===== src/rtl/cmp_lt_share_sched_if.sv =====
// Request/response bundle for the shared less-than comparator: per-requester operand
// buses with valid/ready, and a single tagged result channel with valid/ready.
interface cmp_lt_share_sched_if #(
    parameter int WIDTH = 32,
    parameter int NREQ  = 4,
    parameter int IDW   = 2
);
    logic [NREQ-1:0]       req_valid;
    logic [NREQ-1:0]       req_ready;
    logic [NREQ*WIDTH-1:0] req_a;
    logic [NREQ*WIDTH-1:0] req_b;
    logic [NREQ*2-1:0]     req_op;
    logic                  rsp_valid;
    logic                  rsp_ready;
    logic [IDW-1:0]        rsp_id;
    logic                  rsp_res;

    modport master (
        output req_valid, req_a, req_b, req_op, rsp_ready,
        input  req_ready, rsp_valid, rsp_id, rsp_res
    );

    modport slave (
        input  req_valid, req_a, req_b, req_op, rsp_ready,
        output req_ready, rsp_valid, rsp_id, rsp_res
    );
endinterface


===== src/rtl/cmp_lt_share_sched.sv =====
// Round-robin scheduler sharing one unsigned a<b comparator among NREQ requesters;
// LE/GT/GE are folded onto the LT core by operand swap and result inversion at latch time.
module cmp_lt_share_sched #(
    parameter int WIDTH = 32,
    parameter int NREQ  = 4,
    parameter int IDW   = 2,
    parameter int CNTW  = 16
) (
    input  logic                    clk,
    input  logic                    rst_n,
    cmp_lt_share_sched_if.slave     bus,
    output logic [CNTW-1:0]         cmp_count
);
    localparam int SELW = (NREQ > 1) ? $clog2(NREQ) : 1;

    typedef enum logic [1:0] {IDLE, CMP, RESP} state_e;

    state_e           state_q, state_d;
    logic [SELW-1:0]  last_q, last_d;
    logic [WIDTH-1:0] x_q, x_d, y_q, y_d;
    logic             inv_q, inv_d;
    logic             res_q, res_d;
    logic [IDW-1:0]   id_q, id_d;
    logic [CNTW-1:0]  cnt_q, cnt_d;

    logic [WIDTH-1:0] a_arr  [NREQ];
    logic [WIDTH-1:0] b_arr  [NREQ];
    logic [1:0]       op_arr [NREQ];

    logic             grant_en;
    logic             win_any;
    logic [SELW-1:0]  win_sel;
    logic [SELW-1:0]  cand;
    logic [NREQ-1:0]  ready_c;
    logic             hs;
    logic [1:0]       win_op;

    always_comb begin
        for (int i = 0; i < NREQ; i++) begin
            a_arr[i]  = bus.req_a[i*WIDTH +: WIDTH];
            b_arr[i]  = bus.req_b[i*WIDTH +: WIDTH];
            op_arr[i] = bus.req_op[i*2 +: 2];
        end
    end

    // Search starts one past the last winner, so the previous owner has lowest priority.
    always_comb begin
        grant_en = (state_q == IDLE) || ((state_q == RESP) && bus.rsp_ready);
        win_any  = 1'b0;
        win_sel  = '0;
        cand     = '0;
        for (int k = 1; k <= NREQ; k++) begin
            cand = SELW'((int'(last_q) + k) % NREQ);
            if (!win_any && bus.req_valid[cand]) begin
                win_any = 1'b1;
                win_sel = cand;
            end
        end
        ready_c = '0;
        if (grant_en && win_any) begin
            ready_c[win_sel] = 1'b1;
        end
        hs = |ready_c;
    end

    // NOTE: every signal gets a default before the case so no path leaves one unassigned (no latches).
    always_comb begin
        state_d = state_q;
        last_d  = last_q;
        x_d     = x_q;
        y_d     = y_q;
        inv_d   = inv_q;
        res_d   = res_q;
        id_d    = id_q;
        cnt_d   = cnt_q;
        win_op  = op_arr[win_sel];

        unique case (state_q)
            IDLE: if (hs) state_d = CMP;
            CMP:  begin
                res_d   = (x_q < y_q) ^ inv_q;
                state_d = RESP;
            end
            RESP: if (bus.rsp_ready) state_d = hs ? CMP : IDLE;
            default: state_d = IDLE;
        endcase

        // LE and GT swap operands; LE and GE invert the core result.
        if (hs) begin
            x_d    = (win_op[1] ^ win_op[0]) ? b_arr[win_sel] : a_arr[win_sel];
            y_d    = (win_op[1] ^ win_op[0]) ? a_arr[win_sel] : b_arr[win_sel];
            inv_d  = win_op[0];
            id_d   = IDW'(win_sel);
            last_d = win_sel;
        end

        if ((state_q == RESP) && bus.rsp_ready && (cnt_q != '1)) begin
            cnt_d = cnt_q + CNTW'(1);
        end
    end

    // NOTE: sequential state uses non-blocking assignments so all flops update from pre-edge values.
    always_ff @(posedge clk or negedge rst_n) begin
        if (!rst_n) begin
            state_q <= IDLE;
            last_q  <= SELW'(NREQ - 1);
            x_q     <= '0;
            y_q     <= '0;
            inv_q   <= 1'b0;
            res_q   <= 1'b0;
            id_q    <= '0;
            cnt_q   <= '0;
        end else begin
            state_q <= state_d;
            last_q  <= last_d;
            x_q     <= x_d;
            y_q     <= y_d;
            inv_q   <= inv_d;
            res_q   <= res_d;
            id_q    <= id_d;
            cnt_q   <= cnt_d;
        end
    end

    assign bus.req_ready = ready_c;
    assign bus.rsp_valid = (state_q == RESP);
    assign bus.rsp_id    = id_q;
    assign bus.rsp_res   = res_q;
    assign cmp_count     = cnt_q;
endmodule


===== src/flat_wrapper.sv =====
// flat-port wrapper written by rule: the top's interface ports become plain ports
module cmp_lt_share_sched_flat 
#(
    parameter int WIDTH = 32,
    parameter int NREQ  = 4,
    parameter int IDW   = 2,
    parameter int CNTW  = 16
)
  (clk, rst_n, cmp_count, bus_req_valid, bus_req_a, bus_req_b, bus_req_op, bus_rsp_ready, bus_req_ready, bus_rsp_valid, bus_rsp_id, bus_rsp_res);
  cmp_lt_share_sched_if #(.WIDTH(WIDTH), .NREQ(NREQ), .IDW(IDW)) bus_i ();
  input  logic clk;
  input  logic rst_n;
  output logic [CNTW-1:0] cmp_count;
  input wire logic [$bits(bus_i.req_valid)-1:0] bus_req_valid;
  input wire logic [$bits(bus_i.req_a)-1:0] bus_req_a;
  input wire logic [$bits(bus_i.req_b)-1:0] bus_req_b;
  input wire logic [$bits(bus_i.req_op)-1:0] bus_req_op;
  input wire logic [$bits(bus_i.rsp_ready)-1:0] bus_rsp_ready;
  output wire logic [$bits(bus_i.req_ready)-1:0] bus_req_ready;
  output wire logic [$bits(bus_i.rsp_valid)-1:0] bus_rsp_valid;
  output wire logic [$bits(bus_i.rsp_id)-1:0] bus_rsp_id;
  output wire logic [$bits(bus_i.rsp_res)-1:0] bus_rsp_res;
  assign bus_i.req_valid = bus_req_valid;
  assign bus_i.req_a = bus_req_a;
  assign bus_i.req_b = bus_req_b;
  assign bus_i.req_op = bus_req_op;
  assign bus_i.rsp_ready = bus_rsp_ready;
  assign bus_req_ready = bus_i.req_ready;
  assign bus_rsp_valid = bus_i.rsp_valid;
  assign bus_rsp_id = bus_i.rsp_id;
  assign bus_rsp_res = bus_i.rsp_res;
  cmp_lt_share_sched #(.WIDTH(WIDTH), .NREQ(NREQ), .IDW(IDW), .CNTW(CNTW)) u_core (.clk(clk), .rst_n(rst_n), .bus(bus_i), .cmp_count(cmp_count));
endmodule

===== config.mk =====
export PLATFORM = ihp-sg13g2
export DESIGN_NAME = cmp_lt_share_sched_flat
export DESIGN_NICKNAME = d
export VERILOG_FILES = /design/src/rtl/cmp_lt_share_sched_if.sv /design/src/rtl/cmp_lt_share_sched.sv /design/src/flat_wrapper.sv
export SDC_FILE = /design/constraint.sdc
export NUM_CORES = 1
export LEC_CHECK = 0
export BUFFER_PORTS_ARGS = -buffer_cell sg13g2_buf_4
export CORE_ASPECT_RATIO = 0.8
export CORE_MARGIN = 17
export CORE_UTILIZATION = 40
export CTS_BUF_LIST = sg13g2_buf_16
export CTS_CLUSTER_SIZE = 7
export DETAILED_ROUTE_END_ITERATION = 10
export GPL_TIMING_DRIVEN = 0
export PLACE_DENSITY_LB_ADDON = 0.05
export SYNTH_ARGS = -nofsm -noshare
export SYNTH_HDL_FRONTEND = slang
export SYNTH_SLANG_ARGS = --single-unit

===== constraint.sdc =====
create_clock -name clk -period 1.8 [get_ports clk]
set_clock_uncertainty 0.1 [all_clocks]
set_input_delay 0.18 -clock clk [delete_from_list [all_inputs] [get_ports clk]]
set_output_delay 0.18 -clock clk [all_outputs]
set_load 0.02 [all_outputs]

===== ihp-sg13g2_excerpts/config.mk =====
# From ihp-sg13g2/config.mk (excerpt)
# A value set with ?= is a default, which the design's own settings replace.
export DONT_USE_CELLS += \
sg13g2_lgcp_1 \
sg13g2_sighold \
sg13g2_slgcp_1 \
sg13g2_dfrbp_2
export CORE_MARGIN ?= 17.5
export PLACE_DENSITY ?= 0.65
export MIN_ROUTING_LAYER    ?= Metal2
export MAX_ROUTING_LAYER    ?= Metal5

===== ihp-sg13g2_excerpts/tech.lef =====
# From ihp-sg13g2/lef/sg13g2_tech.lef (excerpt)
LAYER Metal1
  TYPE ROUTING ;
  DIRECTION HORIZONTAL ;
  PITCH 0.42 ;
  WIDTH 0.16 ;
END Metal1
LAYER Metal2
  TYPE ROUTING ;
  DIRECTION VERTICAL ;
  PITCH 0.48 ;
  WIDTH 0.20 ;
END Metal2
LAYER Metal3
  TYPE ROUTING ;
  DIRECTION HORIZONTAL ;
  PITCH 0.42 ;
  WIDTH 0.20 ;
END Metal3
LAYER Metal4
  TYPE ROUTING ;
  DIRECTION VERTICAL ;
  PITCH 0.48 ;
  WIDTH 0.20 ;
END Metal4
LAYER Metal5
  TYPE ROUTING ;
  DIRECTION HORIZONTAL ;
  PITCH 0.42 ;
  WIDTH 0.20 ;
END Metal5
# From ihp-sg13g2/lef/sg13g2_stdcell.lef (excerpt)
SITE CoreSite
  CLASS CORE ;
  SIZE 0.48 BY 3.78 ;
END CoreSite

===== ihp-sg13g2_excerpts/setRC.tcl =====
# From ihp-sg13g2/setRC.tcl (excerpt)
# Resistance in kohm and capacitance in pF, per um of wire. Final timing uses extracted values instead.
set_layer_rc -layer Metal2 -resistance 2.53519E-03 -capacitance 1.69121E-04
set_layer_rc -layer Metal3 -resistance 1.54329E-03 -capacitance 1.82832E-04
set_layer_rc -layer Metal4 -resistance 6.31424E-04 -capacitance 1.66454E-04
set_layer_rc -layer Metal5 -resistance 6.84051E-04 -capacitance 8.57431E-05
set_wire_rc -signal -resistance 2.07259E-03 -capacitance 1.73072E-04
set_wire_rc -clock -resistance 2.48603E-03 -capacitance 1.44812E-04

===== ihp-sg13g2_excerpts/cells.lib =====
/* An excerpt, not the whole library; the values are those that the flow read. Cells: for some kinds
   of gate, the type with the most total area after synthesis of run 1. It also covers part of the
   worst setup path after layout of run 1. Delay tables are given for some arcs of that path.
   Further tables are examples, with their first few index points only. Other cells, attributes and
   tables are omitted. */
/* ihp-sg13g2/lib/sg13g2_stdcell_typ_1p20V_25C.lib */
library (sg13g2_stdcell_typ_1p20V_25C) {
  delay_model : table_lookup;
  capacitive_load_unit (1,pf);
  leakage_power_unit : "1pW";
  time_unit : "1ns";
  voltage_unit : "1V";
  nom_temperature : 25;
  nom_voltage : 1.2;
  operating_conditions (sg13g2_stdcell_typ_1p20V_25C) {
    process : 1;
    temperature : 25;
    voltage : 1.2;
  }
  lu_table_template (TIMING_DELAY_7x7ds1) {
    variable_1 : input_net_transition;
    variable_2 : total_output_net_capacitance;
  }
  power_lut_template (passive_POWER_7x1ds1) {
    variable_1 : input_transition_time;
  }
  cell (sg13g2_buf_16) {
    area : 45.36;
    cell_leakage_power : 1385.39;
    pin (X) {
      direction : "output";
      function : "A";
    }
    pin (A) {
      direction : "input";
      capacitance : 0.0170499;
    }
  }
  cell (sg13g2_buf_8) {
    area : 23.5872;
    pin (X) {
      direction : "output";
      function : "A";
      timing () {
        related_pin : "A";
        timing_sense : positive_unate;
        timing_type : combinational;
        cell_rise (TIMING_DELAY_7x7ds1) {
          index_1 ("0.0186, 0.0966, 0.174, 0.3294, 0.6408, 1.263, 2.5074");
          index_2 ("0.001, 0.1872, 0.312, 0.5184, 0.864, 1.44, 2.4");
          values ( \
            "0.0558704, 0.128711, 0.172578, 0.244419, 0.365035, 0.565099, 0.898737", \
            "0.0936785, 0.167695, 0.211413, 0.283443, 0.403843, 0.604508, 0.938082", \
            "0.118276, 0.194256, 0.23788, 0.309986, 0.430223, 0.630608, 0.964049", \
            "0.153844, 0.234287, 0.277558, 0.348997, 0.468887, 0.668695, 1.00243", \
            "0.202884, 0.292883, 0.335451, 0.406911, 0.526009, 0.725633, 1.05896", \
            "0.269509, 0.377137, 0.419155, 0.489546, 0.608051, 0.806617, 1.13888", \
            "0.359444, 0.487487, 0.536873, 0.606497, 0.725066, 0.923544, 1.25452" \
          );
        }
      }
    }
    pin (A) {
      direction : "input";
      capacitance : 0.00856578;
    }
  }
  cell (sg13g2_dfrbpq_1) {
    area : 48.9888;
    cell_leakage_power : 510.516;
    pin (Q) {
      direction : "output";
      function : "IQ";
    }
    pin (CLK) {
      direction : "input";
      capacitance : 0.00276968;
      internal_power () {
        rise_power (passive_POWER_7x1ds1) {
          index_1 ("0.0186, 0.0966, 0.174");
          values ( \
            "0.0110468, 0.0106605, 0.0106869" \
          );
        }
      }
    }
    pin (D) {
      direction : "input";
      capacitance : 0.00141962;
    }
    pin (RESET_B) {
      direction : "input";
      capacitance : 0.00508666;
    }
    ff (IQ,IQN) {
      clear : "RESET_B'";
      clocked_on : "CLK";
      next_state : "D";
    }
  }
  cell (sg13g2_dfrbpq_2) {
    area : 50.8032;
    pin (Q) {
      direction : "output";
      function : "IQ";
      timing () {
        related_pin : "CLK";
        timing_sense : non_unate;
        timing_type : rising_edge;
        cell_rise (TIMING_DELAY_7x7ds1) {
          index_1 ("0.0186, 0.0966, 0.174, 0.3294, 0.6408, 1.263, 2.5074");
          index_2 ("0.001, 0.0468, 0.078, 0.1296, 0.216, 0.36, 0.6");
          values ( \
            "0.167479, 0.239245, 0.282804, 0.354412, 0.474129, 0.673521, 1.006", \
            "0.205028, 0.276785, 0.320311, 0.392013, 0.511729, 0.711206, 1.04357", \
            "0.230715, 0.302456, 0.345941, 0.417511, 0.537241, 0.736556, 1.0695", \
            "0.269105, 0.340814, 0.384362, 0.455974, 0.575667, 0.774967, 1.10725", \
            "0.3243, 0.396061, 0.439583, 0.511148, 0.630938, 0.830225, 1.16242", \
            "0.400433, 0.47233, 0.515871, 0.587529, 0.707205, 0.906748, 1.23883", \
            "0.502744, 0.575123, 0.618683, 0.690349, 0.810033, 1.00941, 1.34157" \
          );
        }
      }
    }
    pin (CLK) {
      direction : "input";
      capacitance : 0.00277906;
    }
    pin (D) {
      direction : "input";
      capacitance : 0.00142328;
    }
    pin (RESET_B) {
      direction : "input";
      capacitance : 0.00513072;
    }
    ff (IQ,IQN) {
      clear : "RESET_B'";
      clocked_on : "CLK";
      next_state : "D";
    }
  }
  cell (sg13g2_mux4_1) {
    area : 38.1024;
    cell_leakage_power : 464.975;
    pin (X) {
      direction : "output";
      function : "(A0*(!S0*!S1))+(A1*(S0*!S1))+(A2*(!S0*S1))+(A3*(S0*S1))";
    }
    pin (A0) {
      direction : "input";
      capacitance : 0.0027824;
    }
    pin (A1) {
      direction : "input";
      capacitance : 0.00275974;
    }
    pin (A2) {
      direction : "input";
      capacitance : 0.00278105;
    }
    pin (A3) {
      direction : "input";
      capacitance : 0.00284281;
    }
    pin (S0) {
      direction : "input";
      capacitance : 0.00824878;
    }
    pin (S1) {
      direction : "input";
      capacitance : 0.00501805;
    }
  }
  cell (sg13g2_nor2b_1) {
    area : 9.072;
    cell_leakage_power : 130.258;
    pin (Y) {
      direction : "output";
      function : "!(A+!B_N)";
    }
    pin (A) {
      direction : "input";
      capacitance : 0.00292348;
    }
    pin (B_N) {
      direction : "input";
      capacitance : 0.00226593;
    }
  }
}

# ---- The excerpt's cells in the synthesized netlist of run 1
# cell count area_um2
set synth_cells_by_type {}
lappend synth_cells_by_type {dfrbpq_1 88 4311.0}
lappend synth_cells_by_type {mux4_1 66 2514.8}
lappend synth_cells_by_type {buf_16 6 272.2}
lappend synth_cells_by_type {nor2b_1 24 217.7}
lappend synth_cells_by_type {buf_8 2 47.2}
lappend synth_cells_by_type {{types not in the excerpt (26)} 334 4330.8}
lappend synth_cells_by_type {{all cells} 520 11693.7}

# ---- Cell delays on the worst setup path of the routed design of run 1
# Loads are pin plus wire capacitance. Wire resistance can move a delay away from a plain table lookup.
dict set report layout_path_start {
  kind {flip-flop to flip-flop}
  launch_clk_at_ns 0.2160
}
# cell arc edges input_wire_delay_ns in_slew_ns fanout output_load_pF cell_delay_ns
set layout_arcs {}
lappend layout_arcs {dfrbpq_2 {CLK to Q} {rise to rise} 0.0000 0.0243 6 0.0308 0.2165}
lappend layout_arcs {mux2_1 {S to X} {rise to fall} 0.0006 0.0734 1 0.0044 0.1720}
lappend layout_arcs {a22oi_1 {B2 to Y} {fall to rise} 0.0000 0.0383 1 0.0066 0.0892}
lappend layout_arcs {o21ai_1 {B1 to Y} {rise to fall} 0.0001 0.0980 1 0.0048 0.0709}
lappend layout_arcs {buf_4 {A to X} {fall to fall} 0.0000 0.0522 2 0.0238 0.0942}
lappend layout_arcs {buf_16 {A to X} {fall to fall} 0.0005 0.0328 5 0.0446 0.0772}
lappend layout_arcs {mux4_1 {S0 to X} {fall to rise} 0.0021 0.0244 2 0.0132 0.2223}
lappend layout_arcs {xnor2_1 {A to Y} {rise to rise} 0.0002 0.0727 1 0.0113 0.1358}
lappend layout_arcs {buf_8 {A to X} {rise to rise} 0.0001 0.1223 2 0.0369 0.1161}
lappend layout_arcs {buf_16 {A to X} {rise to rise} 0.0004 0.0352 5 0.0928 0.0818}
lappend layout_arcs {buf_2 {A to X} {rise to rise} 0.0014 0.0361 1 0.0152 0.0862}
lappend layout_arcs {buf_8 {A to X} {rise to rise} 0.0003 0.0418 4 0.0308 0.0787}
lappend layout_arcs {mux2_1 {S to X} {rise to fall} 0.0003 0.0289 1 0.0039 0.1516}
lappend layout_arcs {mux2_1 {A1 to X} {fall to fall} 0.0000 0.0377 1 0.0036 0.1135}
dict set report layout_capture {
  t_arrival_ns 1.9282
  t_required_ns 1.7928
  slack_ns -0.1354
}

==> flow_summary.yaml, run 1 <==
sta:
  drv_fanout: 1
  setup_slack_ps: -135.4
  setup_viol: 64
  final_hold_viol_count: 0
  fmaxAchievable_mhz: 516.7
  worst_pin_slew_ps: 300.9
  fin_crit_sh_pct: 107.5
  fin_crit_ps: 1935
  rsz0062_at_grt: "yes"
  drv_slew: 0
  slew_headroom_pct: 88.00
critical_path:
  path_cells: "mux2_1 > a22oi_1 > o21ai_1 > buf_4 > buf_16 > mux4_1 > xnor2_1 > buf_8 > buf_16 > buf_2 > buf_8 > mux2_1 > mux2_1"
  cp.depth: 13
  cpLargestDelayFamily: "multiplexers"
  crit_path_frequent_cell: "mux2_1"
  rr_worst_depth: 13
  path_class: "flip-flop to flip-flop"
  critPathRequiredTime_ps: 1790
  max_stage_delay_ps: 220
  critPathSlowestCell: "dfrbpq_2"
  crit_buf_inv: 6
  endpoint_kind: "flip-flop"
  worstPathMaxFanout: 6
  crit_arrival_ps: 1930
  r2r_slack_ps: -140
  critPathLaunchType: "flip-flop"
hold_path:
  hold_path_depth: 3
  hold_path_class: "primary input to flip-flop"
logic_synthesis:
  synth_cell_types: 31
  synth-seq-cells: 88
  synth_area_leaders: "dfrbpq_1 (37%), mux4_1 (22%), mux2_1 (20%)"
  syn-num-nets: 791
  yosysWarnings: 1
  ys_seq_area_share_pct: 36.87
  synth_top_area_share_pct: 36.87
  synth.avg_cell_area_um2: 22.49
  yosys-top-cells-count: "mux2_1 (131), dfrbpq_1 (88), mux4_1 (66)"
  ys.flop_type: "dfrbpq_1"
  netlist_area_um2: 11690
  yosysMostFrequentCell: "mux2_1"
  synth_top_area_cell: "dfrbpq_1"
  netlist_instances: 520
grt:
  gr-usage-all-layers_pct: 10.07
  grt_antenna_before_repair: 0
  grt_pass1_wl_um: 47420
  grt_pass1_vias: 6179
  overflow: 0
  grt_start_max_net_pins: 17
place:
  dpl_cell_area_um2: 16270
  pre_cts_slack_ps: -1227
  place_congestion: 0.6195
  numPortBuffers: 294
  placed_cells: 857
  place_hpwl_um: 27100
detailed_routing:
  wirelength_um: 32020
  vias: 5366
  first_iter_violations: 176
  vias_per_cell: 5.929
  remaining_drc_errors: 0
  drtAntennaViolNets: 0
  drt_pass1_iterations: 4
  avgRoutedWirePerCell_um: 35.38
layout:
  finalNonFillerCells: 905
  drive_above_1_share_pct: 40.77
  diodes: 0
  fin_area_um2: 18040
  nets: 1170
  fill_cells: 1279
  synthToLayoutAreaGrowth_pct: 54.23
die:
  die_area_um2: 42090
  n_tap_cell: 0
  std_cell_rows: 39
  ioPinCount: 295
  die_h_um: 186.9
  fp.dieW_um: 225.2
  start_util_pct: 41.63
  core-area_um2: 28090
outcome:
  status: "finished, violations left"
  violations: "max-fanout violations, negative setup slack"
pwr:
  switching_share_pct: 26.17
  ir_drop_v: 0.01337
  clkPwrFrac_pct: 13.6
  p_comb_share_pct: 56.6
  p_total_w: 0.01471
  p_seq_share_pct: 29.8
  power.switching_w: 0.003850
  p_int_w: 0.01086
  powerDensity_nw_per_um2: 815.6
  leakage_nw: 833.3
clock_network:
  cts_buffers: 17
  cts-root-buf: "buf_16"
  htreeDepth: 4
  cts.reportedPaths.clkPinSlew_ps: 20
  cts_tree: "done"
  cts.sinks: 88
  postCtsHoldBufs: 0
  cts_max_path_buffers: 2
  clock_latency_ps: 220
run:
  drv_cap: 0
[flip-flops by register name (all words and copies together), names as in the netlist]
register and flops:
u_core.bus.rsp_id 2, u_core.bus.rsp_res 1, u_core.cmp_count 16, u_core.inv_q 1
u_core.last_q 2, u_core.state_q 2, u_core.x_q 32, u_core.y_q 32
[tightest hold or removal path: cells and delay by family]
family,cells,cell delay [ps]
simple gates,2,100
buf+inv,1,70
[final timing paths]
kind,from,to
setup reg to reg,u_core.last_q[1],u_core.x_q[3]
hold / removal,bus_rsp_ready,u_core.state_q[1]
max in group asynchronous,rst_n,u_core.x_q[2]
min in group asynchronous,rst_n,u_core.cmp_count[6]
setup / recovery,u_core.last_q[1],u_core.x_q[3]
hold reg to reg,u_core.cmp_count[6],u_core.cmp_count[6]
[per-stage QoR]
step | utilization, % | hold slack, ps | TNS (ps)
6_report | 64.20 | 82.74 | -6754
4_1_cts | 63.66 | 65.92 | -6976
5_1_grt | 64.20 | 61.69 | -14650
3_3_place_gp | 56.82 | 182.9 | -5520
3_5_place_dp | 57.93 | 184.8 | -62560
2_1_floorplan | - | 177.0 | 0
[power groups by stage]
| stage | logic (W) | registers (W) | clock network [W] |
|---|---|---|---|
| global route | 0.00889 | 0.00447 | 0.00209 |
| CTS | 0.00812 | 0.00439 | 0.00203 |
| detailed placement | 0.00701 | 0.00440 | 0 |
| floorplan | 0.00540 | 0.00430 | 0 |
| finish | 0.00833 | 0.00439 | 0.00200 |
| global placement | 0.00670 | 0.00437 | 0 |
[kinds of logic after synthesis]
| family | Yosys count | synth area share [%] |
|---|---|---|
| AOI/OAI and AO/OA | 45 | 4.110 |
| buffers and inverters | 54 | 5.446 |
| DFF | 88 | 36.87 |
| xor gates and xnor gates | 25 | 3.103 |
| muxes | 197 | 41.83 |
| and+or+nand+nor | 111 | 8.642 |
[layout by cell type (no fill, tap or decap), types with 14 or more instances in the layout]
cell      instances
buf_1            45
buf_4           299
nor2b_1          24
o21ai_1          18
nand2b_1         17
xnor2_1          14
inv_1            30
buf_16           38
mux2_1          131
nand2_1          16
buf_2            16
dfrbpq_1         87
mux4_1           66
[final cells by class]
type                       instances  area (um2)  area share (%)
clock buffer                      17       771.1           4.276
multi-input combinational        378        6764           37.51
sequential                        88        4313           23.91
inverter                          22       119.8          0.6640
clock inverter                     8       43.55          0.2414
buffer                            31       553.4           3.068
timing repair buffer             361        5470           30.33
[layer usage]
| layer | up-vias | GRT usage, % | routed length [um] |
|---|---|---|---|
| Metal5 | - | 0 | 0 |
| Metal2 | 2462 | 23.92 | 16880 |
| Metal1 | 2888 | - | - |
| Metal3 | 16 | 17.15 | 15030 |
| Metal4 | 0 | 0 | 111 |
[repair_timing]
item / 4_1_cts / 5_1_grt
setup endpoints to repair: 70 / 68
pin swaps: 6 / 2
gates resized for setup: 73 / 11
cloned: 0 / 0
setup buffers: 19 / 5
(Power assumes the default switching activity.)
==> run 2: changes to the inputs <==
--- a/config.mk
+++ b/config.mk
@@ -6,7 +6,6 @@
 export NUM_CORES = 1
 export LEC_CHECK = 0
 export BUFFER_PORTS_ARGS = -buffer_cell sg13g2_buf_4
-export CORE_ASPECT_RATIO = 0.8
 export CORE_MARGIN = 17
 export CORE_UTILIZATION = 40
 export CTS_BUF_LIST = sg13g2_buf_16
==> constraint.sdc (replaced) <==
create_clock -name clk -period 1.8 [get_ports clk]
set_clock_uncertainty 0.1 [all_clocks]
set_input_delay 0.45 -clock clk [delete_from_list [all_inputs] [get_ports clk]]
set_output_delay 0.45 -clock clk [all_outputs]
set_load 0.02 [all_outputs]
==> flow_summary.yaml, run 2 (synthesis gave the netlist of run 1 again) <==
sta:
  final_hold_viol_count: 0
  fin_crit_sh_pct: 109.7
  setup_slack_ps: -175.4
  fmaxAchievable_mhz: 506.2
  worst_pin_slew_ps: 282.8
  rsz0062_at_grt: "yes"
  drv_slew: 0
  drv_fanout: 1
  tns_ps: -8012
  setup_viol: 68
  slew_headroom_pct: 88.72
  fin_crit_ps: 1975
layout:
  fin_util_pct: 64.06
  fill_cells: 1333
  diodes: 0
  final_common_cell: "buf_4"
  drive_above_1_share_pct: 40.66
  final_cell_mix: "buf_4 (296), mux2_1 (131), dfrbpq_1 (87)"
  ff_latch_area_um2: 4313
  nets: 1170
  synthToLayoutAreaGrowth_pct: 55.25
  multi_input_area_um2: 6777
  fin_area_um2: 18150
pwr:
  ir_drop_v: 0.01071
  p_comb_share_pct: 56.6
  power.switching_w: 0.003843
  clkPwrFrac_pct: 13.6
  powerDensity_nw_per_um2: 811.8
  p_total_w: 0.01474
  leakage_nw: 834.8
  switching_share_pct: 26.07
  p_seq_share_pct: 29.8
  p_int_w: 0.01090
critical_path:
  path_class: "primary input to primary output"
  critPathLaunchType: "primary input"
  worstPathMaxFanout: 8
  cpLargestDelayFamily: "buffers and inverters"
  crit_path_frequent_cell: "buf_16"
  critPathSlowestCell: "buf_4"
  crit_arrival_ps: 1430
  path_cells: "buf_8 > mux2_1 > a22oi_1 > o21ai_1 > buf_4 > buf_16 > buf_8 > buf_16 > buf_16 > nor3_2 > buf_4"
  critPathRequiredTime_ps: 1250
  max_stage_delay_ps: 130
  crit_buf_inv: 7
  endpoint_kind: "primary output"
outcome:
  violations: "max-fanout violations, negative setup slack"
  status: "finished, violations left"
hold_path:
  hold_path_class: "flip-flop to flip-flop"
grt:
  gr-usage-all-layers_pct: 10.07
  overflow: 0
  grt_start_max_net_pins: 17
  grt_pass1_vias: 6061
  grt_antenna_before_repair: 0
  grt_pass1_wl_um: 47280
clock_network:
  cts.reportedPaths.clkPinSlew_ps: 30
  postCtsHoldBufs: 0
  clock_latency_ps: 220
  htreeDepth: 4
  cts-root-buf: "buf_16"
  cts_max_path_buffers: 2
  cts_buffers: 17
  cts.sinks: 88
  cts_tree: "done"
detailed_routing:
  drtAntennaViolNets: 0
  remaining_drc_errors: 0
  vias: 5415
  drt_pass1_iterations: 4
  vias_per_cell: 5.983
  wirelength_um: 32050
  first_iter_violations: 201
  avgRoutedWirePerCell_um: 35.41
die:
  n_tap_cell: 0
  std_cell_rows: 44
  ioPinCount: 295
  start_util_pct: 41.26
  fp.dieW_um: 205.0
  core-area_um2: 28340
  die_h_um: 205.0
  die_area_um2: 42020
place:
  dpl_cell_area_um2: 16310
  numPortBuffers: 294
  place_congestion: 0.6355
  place_hpwl_um: 27170
run:
  drv_cap: 0
-- run 2: timing repair --
action                                  CTS  global route
setup buffers                            20             3
pin swaps                                 8             3
endpoints found under the hold margin     0             0
gates resized for setup                  87             8
endpoints found under the setup margin   72            68
-- run 2: path summary, 6_finish.rpt --
| kind | from | end | slack, ps | cells after the start |
|---|---|---|---|---|
| worst max register to register | u_core.last_q[1] | u_core.y_q[29] | -100 | 13 |
| max in group asynchronous | rst_n | u_core.y_q[8] | 280 | 5 |
| worst min-delay path | u_core.cmp_count[3] | u_core.cmp_count[3] | 210 | 1 |
| worst min register to register | u_core.cmp_count[3] | u_core.cmp_count[3] | 210 | 1 |
| min in group asynchronous | rst_n | u_core.y_q[15] | 500 | 2 |
| worst max-delay path | bus_req_valid[1] | bus_req_ready[2] | -180 | 11 |
-- run 2: power groups by stage --
stage / Clock, W / Combinational (W) / Sequential, W
2_1_floorplan: 0 / 0.00542 / 0.00430
3_3_place_gp: 0 / 0.00671 / 0.00437
3_5_place_dp: 0 / 0.00707 / 0.00439
4_1_cts: 0.00204 / 0.00828 / 0.00438
5_1_grt: 0.00210 / 0.00886 / 0.00448
6_report: 0.00200 / 0.00834 / 0.00439
-- run 2: layout make-up --
type	instances	share of cell area [%]
timing repair buffer	361	30.39
multi-input combinational	378	37.33
sequential	88	23.76
clock inverter	8	0.2399
buffer	31	3.368
clock buffer	17	4.247
inverter	22	0.6696
-- run 2: stage by stage --
stage | cells | setup slack, ps | hold slack (ps)
4_1_cts | 903 | -156.0 | 210.8
3_5_place_dp | 858 | -1538 | 201.2
5_1_grt | 905 | -252.0 | 217.1
3_3_place_gp | 814 | -332.4 | 181.6
2_1_floorplan | 520 | -57.71 | 180.8
6_report | 905 | -175.4 | 207.1
-- run 2: routing by layer --
layer   vias up  wire length [um]  track usage (%)
Metal5        -                 0                0
Metal4        0               243                0
Metal3       49             13130            14.85
Metal2     2475             18670            26.74
Metal1     2891                 -                -
==> run 3: changes to the inputs <==
--- a/config.mk
+++ b/config.mk
@@ -8,7 +8,6 @@
 export BUFFER_PORTS_ARGS = -buffer_cell sg13g2_buf_4
 export CORE_MARGIN = 17
 export CORE_UTILIZATION = 40
-export CTS_BUF_LIST = sg13g2_buf_16
 export CTS_CLUSTER_SIZE = 7
 export DETAILED_ROUTE_END_ITERATION = 10
 export GPL_TIMING_DRIVEN = 0
==> constraint.sdc (replaced) <==
create_clock -name clk -period 1.8 [get_ports clk]
set_clock_uncertainty 0.1 [all_clocks]
set_input_delay 0.45 -clock clk [delete_from_list [all_inputs] [get_ports clk]]
set_output_delay 0.45 -clock clk [all_outputs]
set_load 0.05 [all_outputs]
==> flow_summary.yaml, run 3 (synthesis gave the netlist of run 1 again) <==
outcome:
  status: "finished, violations left"
  violations: "max-fanout violations, negative setup slack"
place:
  pre_cts_slack_ps: -1490
  numPortBuffers: 294
  place_congestion: 0.6275
  place_hpwl_um: 27760
detailed_routing:
  metal4_length_um: 491
  wirelength_um: 32700
  vias: 5464
  drtAntennaViolNets: 0
  drt_pass1_iterations: 4
  avgRoutedWirePerCell_um: 35.89
  vias_per_cell: 5.998
  remaining_drc_errors: 0
  first_iter_violations: 173
  route.metal3.wl_um: 13480
  drt-metal2-wl_um: 18730
pwr:
  p_total_w: 0.01487
  powerDensity_nw_per_um2: 820.6
  leakage_nw: 838.7
  ir_drop_v: 0.01446
clock_network:
  cts_buffers: 17
  cts-root-buf: "buf_8"
  cts_tree: "done"
  cts.reportedPaths.clkPinSlew_ps: 30
  postCtsHoldBufs: 0
  htreeDepth: 4
  cts.sinks: 88
  cts_max_path_buffers: 2
  clock_latency_ps: 300
sta:
  fin_crit_sh_pct: 109.6
  setup_viol: 66
  worst_pin_slew_ps: 288.2
  drv_fanout: 1
  fin_crit_ps: 1973
  final_hold_viol_count: 0
  tns_ps: -7041
  slew_headroom_pct: 88.51
  rsz0062_at_grt: "yes"
  drv_slew: 0
  fmaxAchievable_mhz: 506.9
  setup_slack_ps: -172.9
hold_path:
  hold_path_class: "flip-flop to flip-flop"
  hold_end: "u_core.cmp_count[13]"
  hold_path_depth: 1
  hp-start: "u_core.cmp_count[13]"
critical_path:
  r2r-start: "u_core.last_q[1]"
  path_class: "flip-flop to primary output"
  critPathRequiredTime_ps: 1250
  rr_worst_depth: 14
  r2r_slack_ps: -130
  worstPathMaxFanout: 7
  crit_arrival_ps: 1420
  worstReg2RegEnd: "u_core.y_q[30]"
  endpoint_kind: "primary output"
  critPathLaunchType: "flip-flop"
layout:
  fin_util_pct: 63.93
  nets: 1176
  final_common_cell: "buf_4"
  ff_latch_area_um2: 4311
  synthToLayoutAreaGrowth_pct: 54.94
  drive_above_1_share_pct: 40.40
  fill_cells: 1315
  multi_input_area_um2: 6780
  diodes: 0
  final_cell_mix: "buf_4 (297), mux2_1 (131), dfrbpq_1 (88)"
grt:
  grt_start_max_net_pins: 17
  grt_pass1_vias: 6053
  overflow: 0
  grt_pass1_wl_um: 48150
  grt_antenna_before_repair: 0
  gr-usage-all-layers_pct: 10.37
die:
  start_util_pct: 41.26
  die_area_um2: 42020
  core-area_um2: 28340
  fp.dieW_um: 205.0
  n_tap_cell: 0
  die_h_um: 205.0
  std_cell_rows: 44
  ioPinCount: 295
run:
  drv_cap: 0
## run 3: power breakdown
| group | switching [W] | internal [W] | total [W] |
|---|---|---|---|
| clock network | 0.000613 | 0.00134 | 0.00196 |
| registers | 0.000445 | 0.00394 | 0.00438 |
| logic | 0.00292 | 0.00561 | 0.00853 |
## run 3: worst max-delay path, stage by stage, from the launching register on
cell	delay [ps]
dfrbpq_1	180
buf_8	80
mux2_1	150
a22oi_1	80
o21ai_1	70
buf_4	90
buf_16	80
buf_16	70
buf_16	70
nor3_2	120
buf_8	120
## run 3: timing repair
item                                    4_1_cts  5_1_grt
endpoints found under the setup margin       70       69
gates resized for setup                      78       10
pin swaps                                     7        5
cloned                                        0        0
setup buffers                                24        6
## run 3: per-layer routing
metal / global-route usage [%] / part of all wire [%] / up-vias
Metal4: 0 / 1.5 / 0
Metal1: - / - / 2901
Metal3: 15.64 / 41 / 64
Metal5: 0 / 0 / -
Metal2: 27.09 / 57 / 2499
## run 3: worst max-delay path by stage
stage | startpoint | to | slack [ps] | depth (start not counted)
final | u_core.last_q[1] | bus_req_ready[2] | -170 | 10
after global routing | u_core.last_q[1] | bus_req_ready[2] | -250 | 10
after CTS | u_core.last_q[1] | bus_req_ready[3] | -170 | 12
after detailed placement | bus_req_valid[3] | u_core.x_q[22] | -1490 | 14
after global placement | bus_req_valid[3] | u_core.x_q[25] | -320 | 11
after floorplan | bus_req_valid[3] | u_core.x_q[22] | -60 | 10
## run 3: stage by stage
step,hold WS [ps],cells,instance area [um2]
5_1_grt,220.9,911,18120
4_1_cts,212.0,908,18050
6_report,211.0,911,18120
2_1_floorplan,180.8,520,11770
3_3_place_gp,185.2,814,16040
3_5_place_dp,189.9,859,16360
## run 3: area by class of cell
| class | instances | area share, % |
|---|---|---|
| Multi-Input combinational cell | 378 | 37.42 |
| Sequential cell | 88 | 23.79 |
| Timing Repair Buffer | 367 | 30.45 |
| Clock buffer | 17 | 4.136 |
| Buffer | 31 | 3.285 |
| Inverter | 22 | 0.6709 |
| Clock inverter | 8 | 0.2403 |
